`src/rtl/cpu_types_pkg.sv`:
```
// cpu_types_pkg: shared CPU word, RAM handshake and memory-arbiter state types.
package cpu_types_pkg;
  typedef logic [31:0] word_t;
  typedef enum logic [1:0] {FREE = 2'd0, BUSY = 2'd1, ACCESS = 2'd2, ERROR = 2'd3} ramstate_t;
  typedef enum logic [1:0] {IDLE = 2'd0, GNT_I = 2'd1, GNT_D = 2'd2, TURN = 2'd3} arb_state_t;
endpackage

```
`src/rtl/mem_arbiter.sv`:
```
// mem_arbiter: shares one RAM port between fetch and data with data priority,
// a fetch starvation limit, and timeout/error aborts.
module mem_arbiter
  import cpu_types_pkg::*;
#(
  parameter int MAX_DSTREAK = 4,
  parameter int TIMEOUT     = 64
) (
  input  logic        CLK,
  input  logic        nRST,
  input  logic        iREN,
  input  word_t       iaddr,
  output word_t       iload,
  output logic        ihit,
  input  logic        dREN,
  input  logic        dWEN,
  input  word_t       daddr,
  input  word_t       dstore,
  output word_t       dload,
  output logic        dhit,
  output logic        ramREN,
  output logic        ramWEN,
  output word_t       ramaddr,
  output word_t       ramstore,
  input  word_t       ramload,
  input  logic [1:0]  ramstate,
  output logic        busy,
  output logic        mem_err
);
  localparam int DW = $clog2(MAX_DSTREAK + 1);
  localparam int TW = (TIMEOUT == 0) ? 1 : $clog2(TIMEOUT + 1);
  localparam logic [DW-1:0] DMAX = DW'(MAX_DSTREAK);
  localparam logic [TW-1:0] TLAST = TW'((TIMEOUT == 0) ? 0 : TIMEOUT - 1);
  arb_state_t state_q, state_d;
  logic [DW-1:0] dstreak_q, dstreak_d;
  logic [TW-1:0] tcount_q, tcount_d;
  ramstate_t rs;
  logic dreq, gi, gd, owner, done, err, tmo;
  assign rs    = ramstate_t'(ramstate);
  assign dreq  = dREN | dWEN;
  assign gi    = state_q == GNT_I;
  assign gd    = state_q == GNT_D;
  assign owner = gi ? iREN : dreq;
  assign done  = (gi | gd) & owner & (rs == ACCESS);
  assign err   = (gi | gd) & owner & (rs == ERROR);
  assign tmo   = (gi | gd) & owner & (rs != ACCESS) & (rs != ERROR) & (TIMEOUT != 0) & (tcount_q == TLAST);
  always_comb begin
    state_d   = state_q;
    dstreak_d = dstreak_q;
    tcount_d  = '0;
    unique case (state_q)
      IDLE: begin
        if (dreq && !(iREN && dstreak_q == DMAX)) begin
          state_d   = GNT_D;
          dstreak_d = iREN ? dstreak_q + 1'b1 : '0;
        end else if (iREN) begin
          state_d   = GNT_I;
          dstreak_d = '0;
        end
      end
      GNT_I, GNT_D: begin
        // a dropped request aborts straight to IDLE, ahead of any RAM response
        state_d  = !owner ? IDLE : (done | err | tmo) ? TURN : state_q;
        tcount_d = tcount_q + 1'b1;
      end
      TURN: state_d = IDLE;
      default: state_d = IDLE;
    endcase
  end
  always_ff @(posedge CLK or negedge nRST) begin
    if (!nRST) begin
      state_q   <= IDLE;
      dstreak_q <= '0;
      tcount_q  <= '0;
    end else begin
      state_q   <= state_d;
      dstreak_q <= dstreak_d;
      tcount_q  <= tcount_d;
    end
  end
  assign ramREN   = gi ? iREN : gd ? (dREN & ~dWEN) : 1'b0;
  assign ramWEN   = gd & dWEN;
  assign ramaddr  = gi ? iaddr : gd ? daddr : '0;
  assign ramstore = gd ? dstore : '0;
  assign ihit     = gi & done;
  assign dhit     = gd & done;
  assign iload    = ihit ? ramload : '0;
  assign dload    = (dhit & ~dWEN) ? ramload : '0;
  assign mem_err  = err | tmo;
  assign busy     = state_q != IDLE;
endmodule

```
`config.mk`:
```
export PLATFORM = asap7
export DESIGN_NAME = mem_arbiter
export DESIGN_NICKNAME = d
export VERILOG_FILES = /design/src/rtl/cpu_types_pkg.sv /design/src/rtl/mem_arbiter.sv
export SDC_FILE = /design/constraint.sdc
export NUM_CORES = 1
export LEC_CHECK = 0
export BUFFER_PORTS_ARGS = -buffer_cell BUFx2_ASAP7_75t_R
export CORE_UTILIZATION = 37
export CORNER = BC
export DETAILED_ROUTE_END_ITERATION = 16
export PLACE_DENSITY_LB_ADDON = 0.3
export SLEW_MARGIN = 10
export SYNTH_ARGS = -nofsm -noshare
export SYNTH_HDL_FRONTEND = slang
export SYNTH_SLANG_ARGS = --single-unit
export TNS_END_PERCENT = 100
```
`constraint.sdc`:
```
# times in ps, capacitances in fF
create_clock -name CLK -period 270 [get_ports CLK]
set_input_delay 27 -clock CLK [delete_from_list [all_inputs] [get_ports CLK]]
set_output_delay 27 -clock CLK [all_outputs]
set_load 1 [all_outputs]
```
==> results of run 1 <==
path summary, 6_finish.rpt:
check,endpoint,from
setup / recovery,iload[30],state_q[1]
hold / removal,tcount_q[5],nRST
setup reg to reg,tcount_q[2],state_q[1]
hold reg to reg,tcount_q[4],tcount_q[4]
max in group asynchronous,dstreak_q[1],nRST
min in group CLK,dstreak_q[1],iREN
cells in the mapped netlist (all sizes together), types with 2 or more instances:
| library cell | count | share of area, % |
|---|---|---|
| INV | 10 | 1.8 |
| AO22 | 32 | 17 |
| AO21 | 6 | 2.1 |
| AND4 | 4 | 1.7 |
| BUF | 20 | 6.1 |
| NAND2 | 6 | 2.1 |
| OA21 | 2 | 0.81 |
| OR3 | 3 | 1.3 |
| NOR2 | 4 | 1.4 |
| DFFASRHQN | 12 | 18 |
| OAI21 | 2 | 0.92 |
| OR2 | 4 | 1.5 |
| AND3 | 39 | 14 |
| AO32 | 3 | 1.4 |
| AND2 | 72 | 25 |
metrics by stage:
stage,setup slack [ps],area [um^2],cells,power [mW],hold slack [ps]
2_1_floorplan,88.1,25.7,240,0.507,10.1
3_3_place_gp,56.5,45.8,552,0.729,31.6
3_5_place_dp,52.7,45.8,552,0.736,31.4
4_1_cts,19.2,46.1,556,0.772,9.87
5_1_grt,9.36,46.1,556,0.802,9.44
6_report,15.0,46.1,556,0.770,9.47
area by class of cell:
class,count,area share [%]
flip-flops and latches,12,9.86
multi-input cells,186,40.5
tie cells,12,1.14
well taps,60,3.79
inverters,10,0.980
repair buffers,273,43.3
clock buffers,3,0.474
cells by family (layout without fill, tap and decap cells):
group	Yosys count	after routing	synth area share [%]
AOI/OAI and AO/OA	50	50	24.9
xor gates and xnor gates	2	2	1.27
buffers and inverters	30	286	7.85
DFF	12	12	18.0
other	1	12	0.173
and+or+nand+nor	134	134	47.7
state kept, by name (all words and copies together), names as in the netlist:
| register | flops |
|---|---|
| dstreak_q | 3 |
| state_q | 2 |
| tcount_q | 7 |
power groups by stage:
stage	clock network [mW]	logic (mW)	registers (mW)
final	0.0347	0.631	0.104
after detailed placement	0	0.631	0.105
after CTS	0.0352	0.633	0.104
after floorplan	0	0.410	0.0966
after global placement	0	0.625	0.104
after global routing	0.0371	0.659	0.106
worst max-delay path, delay by kind of cell (launching register included):
kind | cells | cell delay (ps)
and+or+nand+nor | 4 | 88
DFF | 1 | 61
buffers and inverters | 2 | 40
metal layers:
layer / GRT usage, % / routed length (um) / vias to the layer above
M1: - / - / 1326
M2: 22.9 / 353 / 1596
M3: 21.6 / 463 / 362
M4: 8.68 / 184 / 169
M5: 7.71 / 127 / 0
M6: 0 / 0 / 0
M7: 0 / 0 / -
repair_timing:
item	4_1_cts	5_1_grt
hold buffers	1	0
endpoints found under the hold margin	12	0
resized for setup	0	0
==> metrics, run 1 <==
status=complete, no violations; Comb pwr share=roughly four fifths; Psw=0.345 mW; Rel. slew slack=between 60 and 70%; I/O pin total=~270; Syn Area/Cell=approximately 0.11 um^2; final setup fails=0; height of the chip=a little over 10 um; RSZ-0062 raised after global routing=false; vias in the first global route=between 3000 and 4000; routed len/inst=approximately 2.0 um; crit-path cells=NAND2x1 > NOR2x1 > AND3x1 > BUFx3 > AND2x2 > BUFx2; Async SR Flop Fraction=100%; # clock sinks=12; Clk network pwr share=roughly 4.5%; PwrDens=16700 nW/um^2; FMAX=just under 4000 MHz; grt ovf=0; Fin Setup TNS=0 ps; area grow syn2layout=82.7%; fin nets=about 630; initial DRC count=101; FF+latch count, synth=12; sequential power share=between 10% and 20%; number of remaining DRC errors=0; register area=4.55 um^2; Arr. time, crit path=roughly 230 ps; post-synth cell types=32; Reg2Reg Depth=4; die area=around 110 um^2; GRT Overall Usage=~12%; Hold Vio Cnt, Final=0; Switching Share=between 40% and 50%; vias per cell=6.21; Crit Path Max Fanout=33; final WL=1130 um; fraction of layout cells with a size suffix above 1=73.2%; Port Buffer Count=roughly 270; global placer's final weighted congestion=approximately 0.57; Mapped Cells=about 230; First-pass DRT Iterations=3; via count=~3500; critical path's slowest cell=DFFASRHQNx1; register area share after synthesis=between 10% and 20%; clock skew=~2.2 ps; post-CTS setup buffer count=0; area of the multi-input gates=around 19 um^2; Max-Cap Viols=0; Die W=a little over 10 um; most common cell after layout, fill and taps aside=BUFx2; Fillers=approximately 430; most frequent cells in the layout=BUFx2, AND2x2, AND3x1; antenna-violating nets left=0; max-slew violation count=0; CP startpoint kind=flop; root buf cell=BUFx2; WS Path Type=reg -> out; Antenna Cells=0; Clock transition at path regs=between 15 and 20 ps; post-DP HPWL=roughly 1000 um; cell row count=30; Worst Tran Pin Value=123 ps; Static Leak=between 20 and 30 nW; Internal Power=approximately 0.42 mW; Starting Density=between 30 and 40%; Critical Path Max Stage Delay=between 60 and 70 ps; Synth Cell Area=around 25 um^2; CP required=roughly 240 ps; first-pass GRT wire length=1690 um; Final Core Density=just under 70%; min Tclk post-route=between 200 and 300 ps; clock tree buffer depth=2; r2r setup slk=just over 60 ps; CTS tree=built; Worst Setup End Kind=output port; total CTS buffers=3; Synth warnings=1; worst skew pair latency=between 20 and 30 ps; # H-tree levels=1; Peak VDD IR=about 5.5 mV; worst hold path type=in -> async; final clock period utilization by the worst path=between 90 and 100%; core area=~66 um^2; Post-synth top flop=DFFASRHQNx1; largest net degree at the start of global routing=38
Note: power is estimated with default switching activity, not from simulation.
==> run 2: changes to the inputs <==
Settings changed: CORE_UTILIZATION 37 to 35.
==> run 2 against run 1 <==
- first-iteration DRC count up 41%
- maximum frequency fell by 1.0%
- hold slack gained 0.83 ps
- flip-flop and latch count stayed put
- via count up 2.1%
- wire length increased by 2.5%
- critical path type unchanged
- critical endpoint is now ramaddr[3]
- highest routed layer unchanged
==> metrics, run 2 (synthesis gave the netlist of run 1 again) <==
status=complete, no violations; routed len/inst=2.07 um (+1.9%); global placer's final weighted congestion=0.593 (+3.9%); WS Path Type=reg -> out; Psw=0.348 mW (+0.81%); cell row count=31 (+3.3%); height of the chip=10.5 um (+2.3%); root buf cell=BUFx2; First-pass DRT Iterations=4 (+1); grt ovf=0 (unchanged); post-DP HPWL=995 um (+0.20%); total CTS buffers=3 (unchanged); fin nets=634 (+0.16%); Internal Power=0.422 mW (-0.71%); vias per cell=6.31 (+1.6%); Comb pwr share=81.6% (-0.4 points); CP startpoint kind=flop; clock tree buffer depth=2 (unchanged); max-slew violation count=0 (unchanged); RSZ-0062 raised after global routing=false; area grow syn2layout=83.6%; Pwr Total=0.770 mW (about the same); CTS tree=built; most frequent cells in the layout=BUFx2, AND2x2, AND3x1; Antenna Cells=0 (unchanged); initial DRC count=142 (+41%); worst hold path type=in -> async; first-pass GRT wire length=1670 um (-1.2%); Hold Vio Cnt, Final=0 (unchanged); final setup fails=0 (unchanged); # H-tree levels=1 (unchanged); clock skew=1.74 ps (-0.493 ps); core area=70.5 um^2 (+6.1%); Switching Share=45.2% (+0.38 points); Arr. time, crit path=231 ps (+3 ps); Clock transition at path regs=14 ps (about the same); Worst Setup End Kind=output port; final clock period utilization by the worst path=95.4% (+0.96 points); min Tclk post-route=258 ps (+2.59 ps); FMAX=3880 MHz (-1.0%); Peak VDD IR=5.83 mV (+6.6%); sequential power share=13.9% (+0.4 points); # clock sinks=12 (unchanged); PwrDens=16600 nW/um^2 (-0.53%); GRT Overall Usage=11.7% (-0.52 points); Starting Density=35.8% (-2.2 points); number of remaining DRC errors=0 (unchanged); post-CTS setup buffer count=0 (unchanged); Clk network pwr share=4.5% (about the same); max reg flops=7 (unchanged); I/O pin total=269 (unchanged); vias in the first global route=3182 (-0.66%); Fin Setup TNS=0 ps (unchanged); antenna-violating nets left=0 (unchanged); Crit Path Max Fanout=35 (+6.1%); Port Buffer Count=268 (unchanged); Die W=10.5 um (+2.3%); fraction of layout cells with a size suffix above 1=73.2% (about the same); Largest regs=tcount_q x7, dstreak_q x3, state_q x2; Static Leak=29.0 nW (+0.34%); Worst Tran Pin Value=74.5 ps (-48.4 ps); worst skew pair latency=29 ps (about the same); CP required=243 ps (about the same); largest net degree at the start of global routing=38 (unchanged); Rel. slew slack=76.7% (+15 points); via count=3526 (+2.1%); most common cell after layout, fill and taps aside=BUFx2; final WL=1160 um (+2.5%); die area=110 um^2 (+4.6%); Biggest register=tcount_q; Max-Cap Viols=0 (unchanged)
==> run 2: changes by cell type in the layout (fill, tap and decap cells not counted) <==
cell | previous run | this run
AND4x2 | 2 | 3
BUFx3 | 4 | 3
NOR2x2 | 0 | 1
==> run 2: final timing paths <==
kind	start	end	slack, ps	depth (start not counted)
worst max-delay path	state_q[1]	ramaddr[3]	12	5
worst min-delay path	nRST	tcount_q[1]	10	2
worst max register to register	state_q[1]	tcount_q[2]	55	5
worst min register to register	tcount_q[4]	tcount_q[4]	50	2
max in group asynchronous	nRST	state_q[1]	250	2
min in group CLK	iREN	dstreak_q[1]	18	2
==> run 2: power groups by stage <==
stage,clock (mW),combinational [mW],sequential [mW]
after detailed placement,0,0.625,0.105
final,0.0344,0.628,0.107
after global placement,0,0.619,0.105
after floorplan,0,0.410,0.0966
after CTS,0.0353,0.626,0.105
after global routing,0.0373,0.656,0.108
==> run 2: worst max-delay path, cell delays in order, from the launching register on <==
cell         delay (ps)
DFFASRHQNx1          61
INVx2                13
BUFx3                34
NOR2x1               44
AO22x1               32
BUFx2                15
==> run 2: cell type report <==
cell class                      instances  area (um^2)
Multi-Input combinational cell        188         18.9
Tie cell                               12        0.525
Clock buffer                            3        0.219
Sequential cell                        12         4.55
Tap cell                               62         1.81
Fill cell                             413         24.1
Timing Repair Buffer                  272         19.9
Inverter                               10        0.452
==> run 2: per-layer routing <==
metal / wire (um) / GRT usage (%) / vias up
M7: 0 / 0 / -
M2: 349 / 22.2 / 1643
M1: - / - / 1332
M6: 0 / 0 / 0
M4: 181 / 6.54 / 170
M5: 134 / 7.04 / 0
M3: 491 / 22.0 / 381
==> run 2: through the flow <==
stage          area [um^2]  util, %  std cells  worst slack, ps  hold WS (ps)
6_report              46.4     65.8        559             12.4          10.3
5_1_grt               46.4     65.8        559            0.312          9.61
3_5_place_dp          45.8     65.0        553             13.1          31.3
2_1_floorplan         25.7        -        240             88.1          10.1
4_1_cts               46.2     65.5        557             4.17          9.24
3_3_place_gp          45.8     65.0        553             17.0          31.3
==> run 2: timing repair <==
action,CTS,global route
hold buffers,1,0
setup endpoints to repair,32,60
pin swaps,0,2
hold endpoints to repair,12,0
cloned,0,2
gates resized for setup,1,1
==> run 3: changes to the inputs <==
Settings changed: ABC_AREA set to 1, PLACE_DENSITY set to 0.79, PLACE_DENSITY_LB_ADDON 0.3 to unset.
==> run 3 against run 2 <==
- power rose by 8.0%
- hold slack got worse by 2.5 ps
- via count did not move
- design area rose by 6.8%
- sequential share of layout area fell by 0.62 points
- largest power group unchanged
- global-route usage fell by 0.42 points
- clock power rose by 58%
- wire length rose by 4.1%
- area after synthesis rose by 13%
- die area rose by 11%
- synthesized cell count rose by 9.2%
==> metrics, run 3 <==
vias in the first global route=3375 (+6.1%); die area=122 um^2 (+11%); Die W=11.0 um (+5.2%); WS Path Type=reg -> out; max-slew violation count=0 (unchanged); post-DP HPWL=1050 um (+5.2%); cell row count=33 (+6.5%); Switching Share=46.2% (+0.99 points); # clock sinks=12 (unchanged); Port Buffer Count=268 (unchanged); M4 wire length=202 um (+12%); compound-gate portion of the synthesized area=21.1% (-3.8 points); final WL=1210 um (+4.1%); most used cell, CP=NOR2x2; CTS tree=built; final setup fails=0 (unchanged); via count=3526 (unchanged); Area contributors post-synth=DFFASRHQNx1, AO22x1, AND3x1, AND2x2, AND3x2; clock tree buffer depth=2 (unchanged); Psw=0.384 mW (+10%); global placer's final weighted congestion=0.583 (-1.7%); Antenna Cells=0 (unchanged); antenna-violating nets left=0 (unchanged); register area share after synthesis=15.9% (-2.1 points); Final Core Density=62.0% (-3.8 points); max reg flops=7 (unchanged); core area=79.9 um^2 (+13%); most frequent cells in the layout=BUFx2, AND3x1, AND2x2; critical path's slowest cell=DFFASRHQNx1; simple-gate share of the synthesized area=51.5% (+3.7 points); Synth Cell Area=28.6 um^2 (+13%); status=complete, no violations; I/O pin total=269 (unchanged); largest net degree at the start of global routing=35 (-7.9%); Placed Instance Area=48.8 um^2 (+6.5%); Starting Density=35.8% (about the same); root buf cell=BUFx2; Pwr Total=0.831 mW (+8.0%); # H-tree levels=1 (unchanged); FF+latch count, synth=12 (unchanged); sequential power share=11.5% (-2.4 points); Largest regs=tcount_q x7, dstreak_q x3, state_q x2; Crit Path Max Fanout=33 (-5.7%); worst hold path type=in -> async; number of remaining DRC errors=0 (unchanged); RSZ-0062 raised after global routing=false; post-synth cell types=29 (-9.4%); Syn Area/Cell=0.114 um^2 (+3.7%); Synth area leader=DFFASRHQNx1; Peak VDD IR=5.46 mV (-6.4%); Critical Path Max Stage Delay=63 ps (+2 ps); largest family of logic cells by synthesized area=simple AND/OR/NAND/NOR gates; Fin Setup TNS=0 ps (unchanged); grt ovf=0 (unchanged); worst skew pair latency=30 ps (about the same); Comb pwr share=82.0% (+0.4 points); height of the chip=11.0 um (+5.2%); Internal Power=0.447 mW (+6.1%); design area=49.5 um^2 (+6.8%); Clk network pwr share=6.5% (+2.0 points); FMAX=3910 MHz (+0.70%); fraction of layout cells with a size suffix above 1=69.2% (-4.1 points); GRT Overall Usage=11.3% (-0.42 points); fin nets=655 (+3.3%); initial DRC count=66 (-54%); final clock period utilization by the worst path=94.7% (-0.67 points); Max-Cap Viols=0 (unchanged); Static Leak=30.1 nW (+3.6%); Biggest register=tcount_q; XOR/XNOR Fraction of Synth Area=0.561% (-0.71 points); CP startpoint kind=flop; Synth top area share=15.9% (-8.7 points); min Tclk post-route=256 ps (-1.80 ps); First-pass DRT Iterations=4 (unchanged); CP required=243 ps (about the same); Fillers=473 (+15%); Post-synth top flop=DFFASRHQNx1; Clock transition at path regs=17 ps (+2 ps); Rel. slew slack=59.8% (-17 points); routed len/inst=2.06 um (-0.48%); clock skew=1.73 ps (-0.0148 ps); first-pass GRT wire length=1780 um (+6.7%); count leader, synth=AND3x1; PwrDens=16800 nW/um^2 (+1.2%); crit-path cells=NOR2x2 > NAND2x2 > NOR2x2 > AND3x4 > BUFx2; Adder-Cell Fraction of Synth Area=0% (unchanged); Async SR Flop Fraction=100% (unchanged); WL M3=485 um (-1.2%); Arr. time, crit path=229 ps (-2 ps); vias per cell=6.03 (-4.4%); Synth warnings=1 (unchanged); area grow syn2layout=73.1%; M2 WL=399 um (+14%); Worst Setup End Kind=output port; Hold WS=7.78 ps (-2.52 ps); Mapped Cells=250 (+9.2%); Worst Tran Pin Value=129 ps (+54.3 ps); Hold Vio Cnt, Final=0 (unchanged); most common cell after layout, fill and taps aside=BUFx2; Synth top cells by count=AND3x1, AND2x2, AO22x1; total CTS buffers=3 (unchanged)
[run 3: changes by cell type after synthesis, moves of 3 or more]
cell     change
AO21x1       -4
NOR2x1      +19
AND3x2      +21
NAND2x1      +6
INVx1        +6
OAI21x1      +4
OA21x2       +3
AND2x2      -36
AND3x4       +8
[run 3: final timing paths]
kind	endpoint	start	slack [ps]	depth (start not counted)
setup reg to reg	tcount_q[1]	state_q[1]	50	5
max in group asynchronous	dstreak_q[1]	nRST	251	2
min in group CLK	state_q[1]	ramstate[1]	25	4
hold / removal	tcount_q[3]	nRST	8	2
hold reg to reg	tcount_q[1]	tcount_q[1]	47	2
setup / recovery	dload[27]	state_q[1]	14	5
[run 3: timing repair]
item	4_1_cts	5_1_grt
setup buffers	0	2
hold endpoints to repair	12	0
resized for setup	0	0
setup endpoints to repair	0	18
hold buffers	1	0
[run 3: critical path: cells and delay by family, from the launching register on]
kind,cells,cell delay (ps)
buffers and inverters,1,14
DFF,1,63
and+or+nand+nor,4,108
[run 3: metal layers]
| metal | GRT usage (%) | part of all wire [%] | up-vias |
|---|---|---|---|
| M1 | - | - | 1390 |
| M2 | 23.1 | 33 | 1660 |
| M3 | 19.6 | 40 | 337 |
| M4 | 6.96 | 17 | 139 |
| M5 | 6.42 | 9.7 | 0 |
| M6 | 0 | 0 | 0 |
| M7 | 0 | 0 | - |
[run 3: power by group through the flow]
stage          Sequential, mW  Combinational, mW  Clock [mW]
6_report               0.0952              0.682      0.0543
3_3_place_gp            0.104              0.660           0
5_1_grt                0.0959              0.716      0.0571
2_1_floorplan          0.0962              0.448           0
4_1_cts                 0.103              0.669      0.0548
3_5_place_dp            0.105              0.667           0
[run 3: cell type report]
cell class	count	area, um^2	area share, %
Clock buffer	4	0.394	0.795
Inverter	18	0.919	1.86
Multi-Input combinational cell	197	20.9	42.2
Sequential cell	12	4.55	9.19
Tap cell	66	1.92	3.89
Tie cell	12	0.525	1.06
Timing Repair Buffer	276	20.3	41.0
[run 3: logic make-up after synthesis]
family | Yosys count
xor+xnor | 1
compound gates | 49
simple gates | 147
flops | 12
other cells | 1
buf+inv | 40
[run 3: per-stage QoR]
step | setup WS [ps] | cells
3_3_place_gp | 47.5 | 578
3_5_place_dp | 42.4 | 578
6_report | 14.2 | 585
2_1_floorplan | 86.7 | 261
4_1_cts | 6.87 | 583
5_1_grt | 9.48 | 585
